===== src/rtl/i2c_pkg.sv =====
// Shared definitions for the I2C register-file target.
//   i2c_tgt_state_t : protocol FSM states
//   I2C_ACK/I2C_NACK: bus level of the acknowledge bit
//   I2C_RW_BIT      : position of the R/W flag in the address byte
//   I2C_BYTE_BITS   : data bits per byte, as a bit-counter value
//   clog2()         : pointer-width helper (returns at least 1)
package i2c_pkg;

  typedef enum logic [3:0] {
    ST_IDLE,
    ST_ADDR,
    ST_ADDR_ACK,
    ST_PTR,
    ST_PTR_ACK,
    ST_WDATA,
    ST_WDATA_ACK,
    ST_RDATA,
    ST_RD_ACK,
    ST_WAIT_STOP
  } i2c_tgt_state_t;

  localparam logic       I2C_ACK       = 1'b0;
  localparam logic       I2C_NACK      = 1'b1;
  localparam int         I2C_RW_BIT    = 0;
  localparam logic [3:0] I2C_BYTE_BITS = 4'd8;

  function automatic int clog2(input int value);
    int res;
    int v;
    res = 0;
    v   = value - 1;
    while (v > 0) begin
      res = res + 1;
      v   = v >> 1;
    end
    if (res < 1) res = 1;
    return res;
  endfunction

endpackage


===== src/rtl/i2c_line_sync.sv =====
// Synchroniser and bus-event detector for the SCL/SDA pair.
// Each line passes through SYNC_STAGES flops, then one history flop; all
// events are decoded from the synchronised value and its history.
// Ports:
//   clk, rst       system clock, asynchronous active-high reset
//   scl_i, sda_i   raw pin inputs (asynchronous)
//   sda_o          synchronised SDA level
//   scl_rise_o     one-cycle pulse on synchronised SCL rising edge
//   scl_fall_o     one-cycle pulse on synchronised SCL falling edge
//   start_o        SDA fell while SCL was high (START / repeated START)
//   stop_o         SDA rose while SCL was high (STOP)
module i2c_line_sync #(
  parameter int SYNC_STAGES = 2
) (
  input  logic clk,
  input  logic rst,
  input  logic scl_i,
  input  logic sda_i,
  output logic sda_o,
  output logic scl_rise_o,
  output logic scl_fall_o,
  output logic start_o,
  output logic stop_o
);

  logic [SYNC_STAGES-1:0] scl_sync_q, scl_sync_d;
  logic [SYNC_STAGES-1:0] sda_sync_q, sda_sync_d;
  logic                   scl_hist_q, scl_hist_d;
  logic                   sda_hist_q, sda_hist_d;
  logic                   scl_s, sda_s;

  genvar gi;
  generate
    for (gi = 0; gi < SYNC_STAGES; gi++) begin : g_stage
      if (gi == 0) begin : g_first
        assign scl_sync_d[gi] = scl_i;
        assign sda_sync_d[gi] = sda_i;
      end else begin : g_chain
        assign scl_sync_d[gi] = scl_sync_q[gi-1];
        assign sda_sync_d[gi] = sda_sync_q[gi-1];
      end
    end
  endgenerate

  assign scl_s      = scl_sync_q[SYNC_STAGES-1];
  assign sda_s      = sda_sync_q[SYNC_STAGES-1];
  assign scl_hist_d = scl_s;
  assign sda_hist_d = sda_s;

  // Idle bus is high on both lines; resetting to 1 avoids a phantom
  // START/STOP or SCL edge as the chain fills after reset.
  always_ff @(posedge clk or posedge rst) begin
    if (rst) begin
      scl_sync_q <= '1;
      sda_sync_q <= '1;
      scl_hist_q <= 1'b1;
      sda_hist_q <= 1'b1;
    end else begin
      scl_sync_q <= scl_sync_d;
      sda_sync_q <= sda_sync_d;
      scl_hist_q <= scl_hist_d;
      sda_hist_q <= sda_hist_d;
    end
  end

  // SCL must be high both now and in the history sample, so an SDA change
  // that races an SCL edge is never taken as START/STOP.
  assign sda_o      = sda_s;
  assign scl_rise_o = scl_s & ~scl_hist_q;
  assign scl_fall_o = ~scl_s & scl_hist_q;
  assign start_o    = scl_s & scl_hist_q & sda_hist_q & ~sda_s;
  assign stop_o     = scl_s & scl_hist_q & ~sda_hist_q & sda_s;

endmodule


===== src/rtl/i2c_target_regfile.sv =====
// I2C target with a DEPTH x 8-bit register file.
// Bus protocol: [addr+W][pointer][data...] writes with auto-increment;
// [addr+R][data...] reads from the current pointer with auto-increment.
// A repeated START keeps the pointer, so pointer-write then read works.
// Ports:
//   clk, rst      system clock (>= 8x SCL), asynchronous active-high reset
//   scl_i, sda_i  raw bus pins
//   sda_oe        1 = pull SDA low, 0 = release
//   wr_stb        one-cycle pulse for every register written from the bus
//   wr_addr       register index of the last bus write
//   wr_data       data of the last bus write
//   rd_idx        local read-back index
//   rd_val        regs[rd_idx] (combinational)
//   busy          set when addressed, cleared on STOP or when this target NACKs
module i2c_target_regfile
  import i2c_pkg::*;
#(
  parameter logic [6:0] TARGET_ADDR = 7'h50,
  parameter int         DEPTH       = 16,
  parameter int         SYNC_STAGES = 2,
  localparam int        PW          = clog2(DEPTH)
) (
  input  logic          clk,
  input  logic          rst,
  input  logic          scl_i,
  input  logic          sda_i,
  output logic          sda_oe,
  output logic          wr_stb,
  output logic [PW-1:0] wr_addr,
  output logic [7:0]    wr_data,
  input  logic [PW-1:0] rd_idx,
  output logic [7:0]    rd_val,
  output logic          busy
);

  logic sda_s, scl_rise, scl_fall, start_det, stop_det;

  i2c_line_sync #(
    .SYNC_STAGES(SYNC_STAGES)
  ) u_line_sync (
    .clk       (clk),
    .rst       (rst),
    .scl_i     (scl_i),
    .sda_i     (sda_i),
    .sda_o     (sda_s),
    .scl_rise_o(scl_rise),
    .scl_fall_o(scl_fall),
    .start_o   (start_det),
    .stop_o    (stop_det)
  );

  i2c_tgt_state_t state_q, state_d;
  logic [3:0]     bit_cnt_q, bit_cnt_d;
  logic [7:0]     shift_q, shift_d;
  logic [PW-1:0]  ptr_q, ptr_d;
  logic           rw_q, rw_d;
  logic           mack_q, mack_d;
  logic           sda_oe_q, sda_oe_d;
  logic           busy_q, busy_d;
  logic           wr_stb_q, wr_stb_d;
  logic [PW-1:0]  wr_addr_q, wr_addr_d;
  logic [7:0]     wr_data_q, wr_data_d;

  logic [7:0]     regs_q [DEPTH];
  logic [7:0]     regs_d [DEPTH];
  logic           reg_we;

  logic           rx_state;
  logic           byte_done;
  logic [7:0]     rd_cur;

  function automatic logic [PW-1:0] ptr_inc(input logic [PW-1:0] p);
    if (p == PW'(DEPTH - 1)) return '0;
    return p + PW'(1);
  endfunction

  // States that shift in a byte from the controller.
  assign rx_state  = (state_q == ST_ADDR) || (state_q == ST_PTR) || (state_q == ST_WDATA);
  // A received byte is acted on at the SCL fall after its 8th bit, which is
  // exactly when the acknowledge level must appear on SDA.
  assign byte_done = scl_fall && (bit_cnt_q == I2C_BYTE_BITS);
  assign rd_cur    = regs_q[ptr_q];

  always_comb begin
    state_d   = state_q;
    bit_cnt_d = bit_cnt_q;
    shift_d   = shift_q;
    ptr_d     = ptr_q;
    rw_d      = rw_q;
    mack_d    = mack_q;
    sda_oe_d  = sda_oe_q;
    busy_d    = busy_q;
    wr_stb_d  = 1'b0;
    wr_addr_d = wr_addr_q;
    wr_data_d = wr_data_q;
    reg_we    = 1'b0;

    if (stop_det) begin
      // Any partial byte is simply abandoned; nothing is written.
      state_d   = ST_IDLE;
      sda_oe_d  = 1'b0;
      busy_d    = 1'b0;
      bit_cnt_d = '0;
    end else if (start_det) begin
      // START or repeated START; the pointer is deliberately kept.
      state_d   = ST_ADDR;
      sda_oe_d  = 1'b0;
      bit_cnt_d = '0;
    end else begin
      if (rx_state && scl_rise && (bit_cnt_q != I2C_BYTE_BITS)) begin
        shift_d   = {shift_q[6:0], sda_s};
        bit_cnt_d = bit_cnt_q + 4'd1;
      end

      case (state_q)
        ST_ADDR: begin
          if (byte_done) begin
            bit_cnt_d = '0;
            if (shift_q[7:1] == TARGET_ADDR) begin
              state_d  = ST_ADDR_ACK;
              sda_oe_d = (I2C_ACK == 1'b0);
              busy_d   = 1'b1;
              rw_d     = shift_q[I2C_RW_BIT];
            end else begin
              state_d  = ST_WAIT_STOP;
              sda_oe_d = 1'b0;
              busy_d   = 1'b0;
            end
          end
        end

        ST_ADDR_ACK: begin
          if (scl_fall) begin
            if (rw_q) begin
              // First read bit goes out on the same fall that ends the ACK.
              state_d   = ST_RDATA;
              sda_oe_d  = ~rd_cur[7];
              shift_d   = {rd_cur[6:0], 1'b0};
              bit_cnt_d = 4'd1;
            end else begin
              state_d   = ST_PTR;
              sda_oe_d  = 1'b0;
              bit_cnt_d = '0;
            end
          end
        end

        ST_PTR: begin
          if (byte_done) begin
            bit_cnt_d = '0;
            if ({1'b0, shift_q} < 9'(DEPTH)) begin
              state_d  = ST_PTR_ACK;
              ptr_d    = shift_q[PW-1:0];
              sda_oe_d = (I2C_ACK == 1'b0);
            end else begin
              state_d  = ST_WAIT_STOP;
              sda_oe_d = 1'b0;
              busy_d   = 1'b0;
            end
          end
        end

        ST_PTR_ACK, ST_WDATA_ACK: begin
          if (scl_fall) begin
            state_d   = ST_WDATA;
            sda_oe_d  = 1'b0;
            bit_cnt_d = '0;
          end
        end

        ST_WDATA: begin
          if (byte_done) begin
            bit_cnt_d = '0;
            reg_we    = 1'b1;
            wr_stb_d  = 1'b1;
            wr_addr_d = ptr_q;
            wr_data_d = shift_q;
            ptr_d     = ptr_inc(ptr_q);
            sda_oe_d  = (I2C_ACK == 1'b0);
            state_d   = ST_WDATA_ACK;
          end
        end

        ST_RDATA: begin
          if (scl_fall) begin
            if (bit_cnt_q == I2C_BYTE_BITS) begin
              // Release so the controller can drive its ACK/NACK.
              state_d   = ST_RD_ACK;
              sda_oe_d  = 1'b0;
              bit_cnt_d = '0;
            end else begin
              sda_oe_d  = ~shift_q[7];
              shift_d   = {shift_q[6:0], 1'b0};
              bit_cnt_d = bit_cnt_q + 4'd1;
            end
          end
        end

        ST_RD_ACK: begin
          // Pointer advances at the ACK rise so rd_cur already holds the
          // next byte when the following fall reloads the shifter.
          if (scl_rise) begin
            mack_d = sda_s;
            if (sda_s == I2C_ACK) ptr_d = ptr_inc(ptr_q);
          end else if (scl_fall) begin
            if (mack_q == I2C_ACK) begin
              state_d   = ST_RDATA;
              sda_oe_d  = ~rd_cur[7];
              shift_d   = {rd_cur[6:0], 1'b0};
              bit_cnt_d = 4'd1;
            end else begin
              state_d  = ST_WAIT_STOP;
              sda_oe_d = 1'b0;
            end
          end
        end

        ST_IDLE, ST_WAIT_STOP: begin
        end

        default: begin
          state_d  = ST_IDLE;
          sda_oe_d = 1'b0;
        end
      endcase
    end
  end

  always_comb begin
    regs_d = regs_q;
    if (reg_we) regs_d[ptr_q] = shift_q;
  end

  always_ff @(posedge clk or posedge rst) begin
    if (rst) begin
      state_q   <= ST_IDLE;
      bit_cnt_q <= '0;
      shift_q   <= '0;
      ptr_q     <= '0;
      rw_q      <= 1'b0;
      mack_q    <= I2C_NACK;
      sda_oe_q  <= 1'b0;
      busy_q    <= 1'b0;
      wr_stb_q  <= 1'b0;
      wr_addr_q <= '0;
      wr_data_q <= '0;
    end else begin
      state_q   <= state_d;
      bit_cnt_q <= bit_cnt_d;
      shift_q   <= shift_d;
      ptr_q     <= ptr_d;
      rw_q      <= rw_d;
      mack_q    <= mack_d;
      sda_oe_q  <= sda_oe_d;
      busy_q    <= busy_d;
      wr_stb_q  <= wr_stb_d;
      wr_addr_q <= wr_addr_d;
      wr_data_q <= wr_data_d;
    end
  end

  always_ff @(posedge clk or posedge rst) begin
    if (rst) begin
      for (int i = 0; i < DEPTH; i++) regs_q[i] <= 8'h00;
    end else begin
      regs_q <= regs_d;
    end
  end

  assign sda_oe  = sda_oe_q;
  assign wr_stb  = wr_stb_q;
  assign wr_addr = wr_addr_q;
  assign wr_data = wr_data_q;
  assign busy    = busy_q;
  assign rd_val  = regs_q[rd_idx];

endmodule


===== config.mk =====
export PLATFORM = ihp-sg13g2
export DESIGN_NAME = i2c_target_regfile
export DESIGN_NICKNAME = d
export VERILOG_FILES = /design/src/rtl/i2c_pkg.sv /design/src/rtl/i2c_line_sync.sv /design/src/rtl/i2c_target_regfile.sv
export SDC_FILE = /design/constraint.sdc
export NUM_CORES = 1
export LEC_CHECK = 0
export BUFFER_PORTS_ARGS = -buffer_cell sg13g2_buf_1
export CORE_MARGIN = 20
export CORE_UTILIZATION = 45
export DETAILED_ROUTE_END_ITERATION = 12
export RECOVER_POWER = 25
export SLEW_MARGIN = 10
export SYNTH_ARGS = -nofsm -noshare
export SYNTH_HDL_FRONTEND = slang
export SYNTH_SLANG_ARGS = --single-unit

===== constraint.sdc =====
create_clock -name clk -period 5.6 [get_ports clk]
set_input_delay 0.28 -clock clk [delete_from_list [all_inputs] [get_ports clk]]
set_output_delay 0.28 -clock clk [all_outputs]
set_load 0.1 [all_outputs]

Word-level counts from Yosys, hierarchy flattened --
Index checks and enable logic that the tools add are counted.
Cells by class: add/subtract/negate cells 2, order comparisons 4, equality and inequality tests 32, mux-type cells 91, bitwise gates (word level) 17, reduce and logical (&&, ||, !) cells 20
Operators with widths (count):
- 4-bit 2-to-1 mux | 33
- 128-bit bitwise mux | 1
- 8-bit 2-to-1 mux | 13
- 8-bit binary-select mux with 4-bit select | 2
- 4-bit != test, second input constant | 10
- 1-bit 2-to-1 mux | 34
- 8-bit demux with 4-bit select | 1
- 4-bit one-hot mux with 8 select lines | 1
- 8-bit one-hot mux with 3 select lines | 1
- 4-bit one-hot mux with 5 select lines | 1
- 4-bit by 3-bit == test with 1-bit output, second input constant | 4
- 4-bit == test, second input constant | 4
- 3-bit != test, second input constant | 4
- 4-bit one-hot mux with 3 select lines | 1
- 5-bit >= comparator, second input constant | 2
- 4-bit inverter with 5-bit output | 2
- 10-bit AND reduction | 1
- 5-bit AND reduction | 2
- 9-bit AND reduction | 1
- 4-bit by 1-bit adder with 4-bit output, second input constant | 2
- 4-bit by 2-bit == test with 1-bit output, second input constant | 2
- 8-bit by 5-bit less-than comparator with 1-bit output, second input constant | 1
- 2-bit != test, second input constant | 4
- 1-bit inverter | 8
- 17 further kinds | 31
Word-level totals: flip-flop bits (word level) 171, input port bits 8, output and inout port bits 23

Longest topological paths before layout --
Gate-level depths: netlist (run 1).
depth after elaboration 12, gate-level depth with buffers 10, depth with buffers taken out 6

Hierarchy --
A second synthesis (run 1) with hierarchy kept.
Unflattened totals: cells, all modules 733, area total of the unflattened synthesis 16969.6 um2
Modules (own cells, without submodules):
- i2c_target_regfile | times used 1, cells an instance 718, area an instance 16575.9 um2
- i2c_line_sync | times used 1, cells an instance 15, area an instance 393.7 um2

Worst setup path after synthesis (run 1) --
Ideal clock, no wire load.
kind input-to-output, from input rd_idx[2], to output rd_val[0], data arrival time 1519 ps, required time 5320 ps, path slack 3801 ps, stages 4, cells stage by stage buf_1 buf_1 mux4_1 mux4_1
Between the ends: longest elaborated chain between the ends 4
RTL lines:
- from (decl) | line i2c_target_regfile.sv:31 | input logic [PW-1:0] rd_idx,
- 4-bit inverter with 5-bit output (not written as such) | line i2c_target_regfile.sv:275 | assign rd_val = regs_q[rd_idx];
- 8-bit binary-select mux with 4-bit select | line i2c_target_regfile.sv:275
- 8-bit 2-to-1 mux (not written as such) (2 in a row) | line i2c_target_regfile.sv:275
- to (decl) | line i2c_target_regfile.sv:32 | output logic [7:0] rd_val,
Every way passes these cells. The select of a mux whose other input is x is not followed.

Final worst setup path (run 1) --
from input rd_idx[0], to output rd_val[5]
Same word-level chain as after synthesis.

==> flow_summary.ini, run 1 <==
[timing]
fmax_ghz = 0.374
post-route-period-util_pct = 47.8
relSlewSlack_pct = 47.5
drv_fanout = 1
rsz0062_at_grt = false
hold_viol = 0
slew_viol_final = 0
worst_slack_ns = 2.92
hold_ws_ns = 0.0283
post-route-min-period_ns = 2.68
tns_ns = 0
finalSetupViolations = 0
worst_slew_pin_slew_ns = 1.32
finalClockSkew_ns = 0.00919

[finish]
final_core_util_pct = 50.7
num_antenna_cells = 0
layout-drive-gt1-share_pct = 6.93
final_net_count = 821
instances_no_fill = 822
fillCellCount = 1898
synthToLayoutAreaGrowth_pct = 9.45

[critical_path]
cp.required_ns = 5.32
timing.rr.start = u_line_sync.scl_sync_q[1]
cp_max_fo = 8
path_cells = buf_1 > buf_1 > buf_1 > buf_1 > buf_1 > mux4_1 > mux4_1 > buf_1
crit_family = buffers and inverters
crit_path_max_incr_delay_ns = 0.34
critPathBufInv = 6
cpMostUsedCell = buf_1
cp-startpoint = rd_idx[0]
critPathSlowestCell = buf_1
ff2ff_path_depth = 5
end_kind = primary output
start_kind = primary input
worstSetupPathType = in -> out
reg2reg_to = regs_q[76]
reg2reg_setup_slack_ns = 3.06
arrival_ns = 2.40

[outcome]
status = complete, but fails checks
failed_checks = max-fanout violations

[global_route]
grt_pass1_vias = 6566
grt_use_total_pct = 8.57
grt_max_degree = 17
antenna_found_initial = 0
use_metal4_pct = 0.136
grtUsagemetal2_pct = 20.7
grtUsagemetal3_pct = 14.0
busiest_layer = Metal2
grt_pass1_wl_mm = 52.6
overflow = 0

[yosys]
synth_top_area_share_pct = 49.3
synthTopCellsByArea = dfrbpq_1 49%, mux2_1 16%, mux4_1 16%
yosys.area.top_type = dfrbpq_1
syn_area_um2 = 17000
synth-seq-cells = 171
synthDistinctLibCells = 33
synth_flop_cell = dfrbpq_1
syn_nets = 739
yosys_warnings = 1
syn_inst = 731
syn_area_per_cell_um2 = 23.2
synth_common_cells = 171 x dfrbpq_1, 148 x mux2_1, 70 x mux4_1
yosysMostFrequentCell = dfrbpq_1
ys_seq_area_share_pct = 49.3

[floorplanning]
ios = 31
start_util_pct = 46.4
die_area_um2 = 54900
die_w_um = 234
taps = 0
num_rows = 50
die_h_um = 234
coreArea_um2 = 36700

[flow_run]
drv_cap = 0

[pwr]
ir_worst_vdd_v = 0.00307
leakagePower_uw = 1.26
powerDensity_nw_per_um2 = 192

[clock_tree]
cts_root_buf = buf_8
clock_latency_ns = 0.37
cts_tree = built
numCtsBuffers = 49
post-cts-setup-buffers = 0
holdBufCountCts = 1
cts_max_level = 5
clk_path_buf_depth = 3
clock_sinks = 171
cts_resized = 0
clkSlewWorstSetupHoldPaths_ns = 0.02

[route]
wl_per_cell_um = 42.8
first_pass_iters = 4
routed_wl_mm = 35.2
detail_route.iter0.violations = 453
drcViolationCount = 0
vias = 6473
detail-route-antenna-nets = 0
vias_per_cell = 7.87

[hold_path]
whs_path_depth = 2
hold_end = u_line_sync.sda_sync_q[0]
min-delay-start = sda_i
worstHoldPathType = in -> reg

[place]
dpl.hpwl_mm = 24.5
dp_slack_ns = 2.95
placed_cells = 761
gp_congestion = 0.476
port_buffers = 30
## routing by layer
metal,routed length (um),share of wire (%)
Metal2,17500,50
Metal3,16400,46
Metal4,1180,3.4
Metal5,179,0.51
## cell type report
| class | instances | area [um^2] | share of cell area, % |
|---|---|---|---|
| sequential | 171 | 8380 | 45.0 |
| multi-input combinational | 464 | 7740 | 41.6 |
| clock buffer | 49 | 1500 | 8.09 |
| timing repair buffer | 117 | 858 | 4.61 |
| clock inverter | 11 | 59.9 | 0.322 |
| inverter | 10 | 54.4 | 0.293 |
## cells by family (layout without fill, tap and decap cells)
| logic type | count (synthesis) | after routing | share of synthesized area [%] |
|---|---|---|---|
| AOI/OAI and AO/OA | 80 | 80 | 4.87 |
| xor gates and xnor gates | 4 | 4 | 0.342 |
| buffers and inverters | 96 | 187 | 5.13 |
| DFF | 171 | 171 | 49.3 |
| muxes | 218 | 218 | 31.5 |
| and+or+nand+nor | 162 | 162 | 8.86 |
## sequential cells by signal, summed over array words and instances, names as in the netlist
name and flops:
busy 1, rw_q 1, wr_addr 4, wr_data 8, bit_cnt_q 4, ptr_q 4
wr_stb 1, sda_oe 1, u_line_sync.sda_sync_q 2, shift_q 8, state_q 4, regs_q 128
u_line_sync.scl_sync_q 2, mack_q 1, u_line_sync.sda_hist_q 1, u_line_sync.scl_hist_q 1
## stage by stage
step	power, uW	instance area [um^2]
floorplan	2210	17000
global placement	2300	17000
detailed placement	2310	17000
CTS	3560	18600
global route	3670	18600
finish	3570	18600
## power breakdown
| group | switching, uW | internal (uW) | total [uW] |
|---|---|---|---|
| combinational | 303 | 221 | 525 |
| sequential | 55.9 | 1730 | 1790 |
| clock | 408 | 853 | 1260 |
| total | 768 | 2800 | 3570 |
## cell usage in the layout, fill, tap and decap left out, types with 2 or more instances in the layout
cell and n:
a21o_1 13, nand2_1 38, buf_8 33, nor4_1 2
and2_1 6, a221oi_1 8, nor2_1 20, buf_1 116
o21ai_1 29, mux2_1 148, or2_1 8, nor2b_1 16
mux4_1 70, nand4_1 11, or4_1 4, nand2b_1 16
nor3_2 6, dfrbpq_1 171, buf_16 16, or3_1 2
nor3_1 12, xor2_1 2, inv_1 21, a21oi_1 24
nand3_1 11, xnor2_1 2, a22oi_1 6, nand3b_1 6
## how the worst max path moves through the flow
stage | endpoint | slack [ns] | depth (start not counted)
final | rd_val[5] | 2.92 | 8
after global routing | rd_val[5] | 2.85 | 8
after CTS | rd_val[5] | 2.93 | 8
after detailed placement | rd_val[3] | 2.95 | 8
after global placement | rd_val[3] | 2.99 | 8
after floorplan | bit_cnt_q[0] | 2.21 | 1
Power figures use the tool's default switching activity.
==> inputs of run 2 (changes only) <==
==> constraint.sdc (replaced) <==
create_clock -name clk -period 2.5 [get_ports clk]
set_input_delay 0.125 -clock clk [delete_from_list [all_inputs] [get_ports clk]]
set_output_delay 0.125 -clock clk [all_outputs]
set_load 0.1 [all_outputs]
==> run 2 against run 1 <==
  * Utilization grew 0.39 points
  * Highest routed layer is now Metal4
  * Sequential share of layout area shrank 0.34 points
  * Largest power group unchanged
  * Flip-flop and latch count is the same
  * Global-route usage shrank 0.086 points
  * Non-clock buffer count grew 18
  * Worst hold slack gained 0.11 ns
  * Power grew 120%
  * Critical path depth shrank 2
  * The run still ends with max-fanout violations unresolved
  * First-iteration DRC count grew 8.4%
  * Clock-buffer cell count is the same
==> flow_summary.ini, run 2 (synthesis results as in run 1) <==
[floorplanning]
start_util_pct = 46.4
coreArea_um2 = 36700
die_w_um = 234
taps = 0
die_area_um2 = 54900
num_rows = 50
die_h_um = 234
ios = 31

[timing]
hold_viol = 0
fmax_ghz = 0.508
slew_viol_final = 0
rsz0062_at_grt = false
tns_ns = 0
post-route-min-period_ns = 1.97
drv_fanout = 1
worst_slew_pin_slew_ns = 0.504
post-route-period-util_pct = 78.8
hold_ws_ns = 0.138
relSlewSlack_pct = 79.9
finalSetupViolations = 0
worst_slack_ns = 0.531
finalClockSkew_ns = 0.00645

[critical_path]
end_kind = flip-flop
cp.required_ns = 2.75
arrival_ns = 2.22
cp_max_fo = 8
worstSetupPathType = reg -> reg
start_kind = flip-flop

[global_route]
grt_pass1_wl_mm = 52.4
overflow = 0
antenna_found_initial = 0
grt_use_total_pct = 8.48
grt_max_degree = 17
grt_pass1_vias = 6669

[finish]
fillCellCount = 1893
regArea_um2 = 8380
multi_input_area_um2 = 7740
stdcell_area_um2 = 18700
synthToLayoutAreaGrowth_pct = 10.3
layout-drive-gt1-share_pct = 7.02
largest_register_ffs = 128
final_net_count = 839
final_common_cell = dfrbpq_1
num_antenna_cells = 0
largest_register = regs_q
mostFrequentLayoutCells = 171 x dfrbpq_1, 148 x mux2_1, 131 x buf_1, 70 x mux4_1, 38 x nand2_1

[route]
vias = 6402
detail_route.iter0.violations = 491
detail-route-antenna-nets = 0
vias_per_cell = 7.62
wl_per_cell_um = 41.3
first_pass_iters = 4
routed_wl_mm = 34.7
drcViolationCount = 0

[place]
gp_congestion = 0.484
dpl.hpwl_mm = 25.2
port_buffers = 30
place_area_um2 = 17100
dp_slack_ns = 0.592

[clock_tree]
numCtsBuffers = 49
cts_max_level = 5
cts_tree = built
cts_root_buf = buf_8
clkSlewWorstSetupHoldPaths_ns = 0.03
post-cts-setup-buffers = 0
clk_path_buf_depth = 3
clock_sinks = 171
clock_latency_ns = 0.37

[pwr]
p_int_uw = 6280
power_frac_comb_pct = 14.6
power.switching_uw = 1730
swShare_pct = 21.6
ir_worst_vdd_v = 0.00568
leakagePower_uw = 1.25
pwr-share-clk_pct = 35.3
powerDensity_nw_per_um2 = 427
seq_power_share_pct = 50.0

[hold_path]
worstHoldPathType = in -> async

[outcome]
status = complete, but fails checks
failed_checks = max-fanout violations

[flow_run]
drv_cap = 0
## run 2: cell types whose count changed in the layout (fill, tap and decap cells not counted), sizes merged
cell,change
buf,+17
dlygate4sd3,+1
## run 2: metal layers
| layer | track usage (%) | up-vias | routed length, um |
|---|---|---|---|
| Metal5 | 0 | - | 0 |
| Metal4 | 0.0560 | 0 | 1090 |
| Metal3 | 13.6 | 179 | 15600 |
| Metal2 | 21.0 | 3111 | 18000 |
| Metal1 | - | 3112 | - |
## run 2: final timing paths
path	startpoint	to	slack [ns]	cells after the start
worst min-delay path	rst	regs_q[20]	0.14	2
min in group clk	u_line_sync.sda_sync_q[0]	u_line_sync.sda_sync_q[1]	0.20	0
worst min register to register	u_line_sync.sda_sync_q[0]	u_line_sync.sda_sync_q[1]	0.20	0
worst max register to register	u_line_sync.scl_sync_q[1]	regs_q[78]	0.53	6
max in group asynchronous	rst	u_line_sync.scl_sync_q[0]	1.57	5
worst max-delay path	u_line_sync.scl_sync_q[1]	regs_q[78]	0.53	6
## run 2: area by class of cell
type	count	area share (%)
sequential	171	44.7
inverter	10	0.290
timing repair buffer	135	5.34
clock inverter	11	0.319
clock buffer	49	8.03
multi-input combinational	464	41.3
## run 2: timing repair
item,CTS,global route
hold buffers,2,0
endpoints found under the hold margin,2,0
gates resized for setup,0,0
## run 2: through the flow
step           power (uW)  std cells  util, %
6_report             8010        840     51.1
5_1_grt              8250        840     51.1
4_1_cts              8010        840     51.1
3_5_place_dp         5190        778     46.8
3_3_place_gp         5160        778     46.8
2_1_floorplan        4940        731        -
## run 2: critical path: stages (launching register included)
cell and delay [ns]:
dfrbpq_1 0.25, nand2b_1 0.24, nor3_2 0.19, nand3_1 0.38, nor3_1 0.32, buf_1 0.26
mux2_1 0.21
## run 2: power groups by stage
stage	clock network (uW)	logic, uW	registers (uW)
finish	2830	1170	4010
global route	2970	1260	4020
CTS	2840	1160	4010
detailed placement	0	1150	4040
global placement	0	1130	4030
floorplan	0	975	3960
==> inputs of run 3 (changes only) <==
==> constraint.sdc (replaced) <==
create_clock -name clk -period 1.9 [get_ports clk]
set_input_delay 0.095 -clock clk [delete_from_list [all_inputs] [get_ports clk]]
set_output_delay 0.095 -clock clk [all_outputs]
set_load 0.1 [all_outputs]
==> run 3 against run 2 <==
  * The run still ends with max-fanout violations unresolved
  * Via count grew 0.23%
  * Utilization rose by 0.64 points
  * Maximum frequency increased by 15%
  * Largest cell class unchanged
  * Routed wire length decreased by 0.39%
  * Non-clock buffer count increased by 18
  * Highest routed layer is now Metal5
  * Clock power grew 31%
  * Register-to-register slack worse by 0.35 ns
==> flow_summary.ini, run 3 (synthesis results as in run 1) <==
[clock_tree]
clock_sinks = 171
cts_tree = built
clock_latency_ns = 0.38
post-cts-setup-buffers = 0
numCtsBuffers = 49
clkSlewWorstSetupHoldPaths_ns = 0.03
cts_root_buf = buf_8
cts_max_level = 5
clk_path_buf_depth = 3

[critical_path]
worstSetupPathType = reg -> reg
start_kind = flip-flop
end_kind = flip-flop
critPathSlowestCell = nand4_1
cp_max_fo = 8
cp.required_ns = 2.15
crit_path_max_incr_delay_ns = 0.26
cpMostUsedCell = buf_1
reg2reg_setup_slack_ns = 0.18
timing.rr.start = ptr_q[0]
arrival_ns = 1.97
ff2ff_path_depth = 7
path_cells = buf_4 > buf_1 > nand2b_1 > nor2_1 > nand4_1 > buf_1 > mux2_1
reg2reg_to = regs_q[22]

[finish]
fillCellCount = 1908
multi_input_area_um2 = 7740
instances_no_fill = 858
num_antenna_cells = 0
largest_register = regs_q
regArea_um2 = 8380
final_common_cell = dfrbpq_1
layout-drive-gt1-share_pct = 9.79
mostFrequentLayoutCells = 171 x dfrbpq_1, 148 x mux2_1, 124 x buf_1, 70 x mux4_1, 38 x nand2_1
final_net_count = 857
synthToLayoutAreaGrowth_pct = 11.7
largest_register_ffs = 128

[route]
wl_metal4_um = 998
vias_per_cell = 7.48
routed_wl_mm = 34.5
routedLengthmetal2_mm = 17.8
first_pass_iters = 5
detail_route.iter0.violations = 353
wl_metal3_mm = 15.7
drcViolationCount = 0
vias = 6417
detail-route-antenna-nets = 0
wl_per_cell_um = 40.3

[timing]
slew_viol_final = 0
worst_slew_pin_slew_ns = 0.485
tns_ns = 0
rsz0062_at_grt = false
relSlewSlack_pct = 80.7
post-route-period-util_pct = 90.5
drv_fanout = 1
fmax_ghz = 0.582
post-route-min-period_ns = 1.72
finalSetupViolations = 0
hold_viol = 0
finalClockSkew_ns = 0.00826

[outcome]
failed_checks = max-fanout violations
status = complete, but fails checks

[floorplanning]
start_util_pct = 46.4
taps = 0
coreArea_um2 = 36700
die_w_um = 234
die_area_um2 = 54900
ios = 31
die_h_um = 234
num_rows = 50

[global_route]
grt_max_degree = 17
overflow = 0
grt_pass1_vias = 6763
grt_pass1_wl_mm = 52.6
grt_use_total_pct = 8.50
antenna_found_initial = 0

[pwr]
leakagePower_uw = 1.24
powerDensity_nw_per_um2 = 556
ir_worst_vdd_v = 0.00798

[hold_path]
worstHoldPathType = in -> async

[place]
port_buffers = 30
placed_cells = 796
dpl.hpwl_mm = 25.3
gp_congestion = 0.484

[flow_run]
drv_cap = 0
run 3: worst max-delay path by stage:
stage	from	cells past startpoint	slack [ns]	end
floorplan	rst	1	0.12	bit_cnt_q[0]
global placement	ptr_q[0]	7	0.29	regs_q[16]
detailed placement	state_q[0]	8	0.27	shift_q[4]
CTS	ptr_q[0]	7	0.23	regs_q[17]
global route	state_q[0]	8	0.15	shift_q[4]
finish	ptr_q[0]	7	0.18	regs_q[22]
run 3: worst max-delay path: cells and delay by family, from the launching register on:
kind	cells	cell delay [ns]
buffers and inverters	3	0.64
muxes	1	0.18
and+or+nand+nor	3	0.57
DFF	1	0.20
run 3: where the power goes:
part	switching, uW	internal (uW)
Sequential	179	5100
Clock	1200	2510
Combinational	885	670
Total	2260	8280
run 3: metal layers:
metal   track usage [%]  share of wire [%]  up-vias
Metal2             21.0                 52     3076
Metal4            0.120                2.9       12
Metal1                -                  -     3162
Metal5                0               0.21        -
Metal3             13.7                 45      167
run 3: final cells by class:
cell class	count	area share (%)
clock buffer	49	7.93
clock inverter	11	0.316
inverter	10	0.287
multi-input combinational	464	40.8
sequential	171	44.1
timing repair buffer	153	6.51
run 3: through the flow:
| step | power (uW) | setup slack, ns | util (%) | cell area, um^2 | hold WS, ns |
|---|---|---|---|---|---|
| 3_3_place_gp | 6800 | 0.292 | 47.5 | 17400 | 0.192 |
| 6_report | 10500 | 0.181 | 51.8 | 19000 | 0.177 |
| 4_1_cts | 10500 | 0.229 | 51.8 | 19000 | 0.0274 |
| 5_1_grt | 10800 | 0.145 | 51.8 | 19000 | 0.164 |
| 2_1_floorplan | 6500 | 0.118 | - | 17000 | 0.146 |
| 3_5_place_dp | 6840 | 0.268 | 47.5 | 17400 | 0.186 |
run 3: what timing repair did:
| action | in CTS | in global routing |
|---|---|---|
| gates resized for setup | 0 | 0 |
| hold endpoints to repair | 2 | 0 |
| setup endpoints to repair | 0 | 0 |
| hold buffers | 2 | 0 |
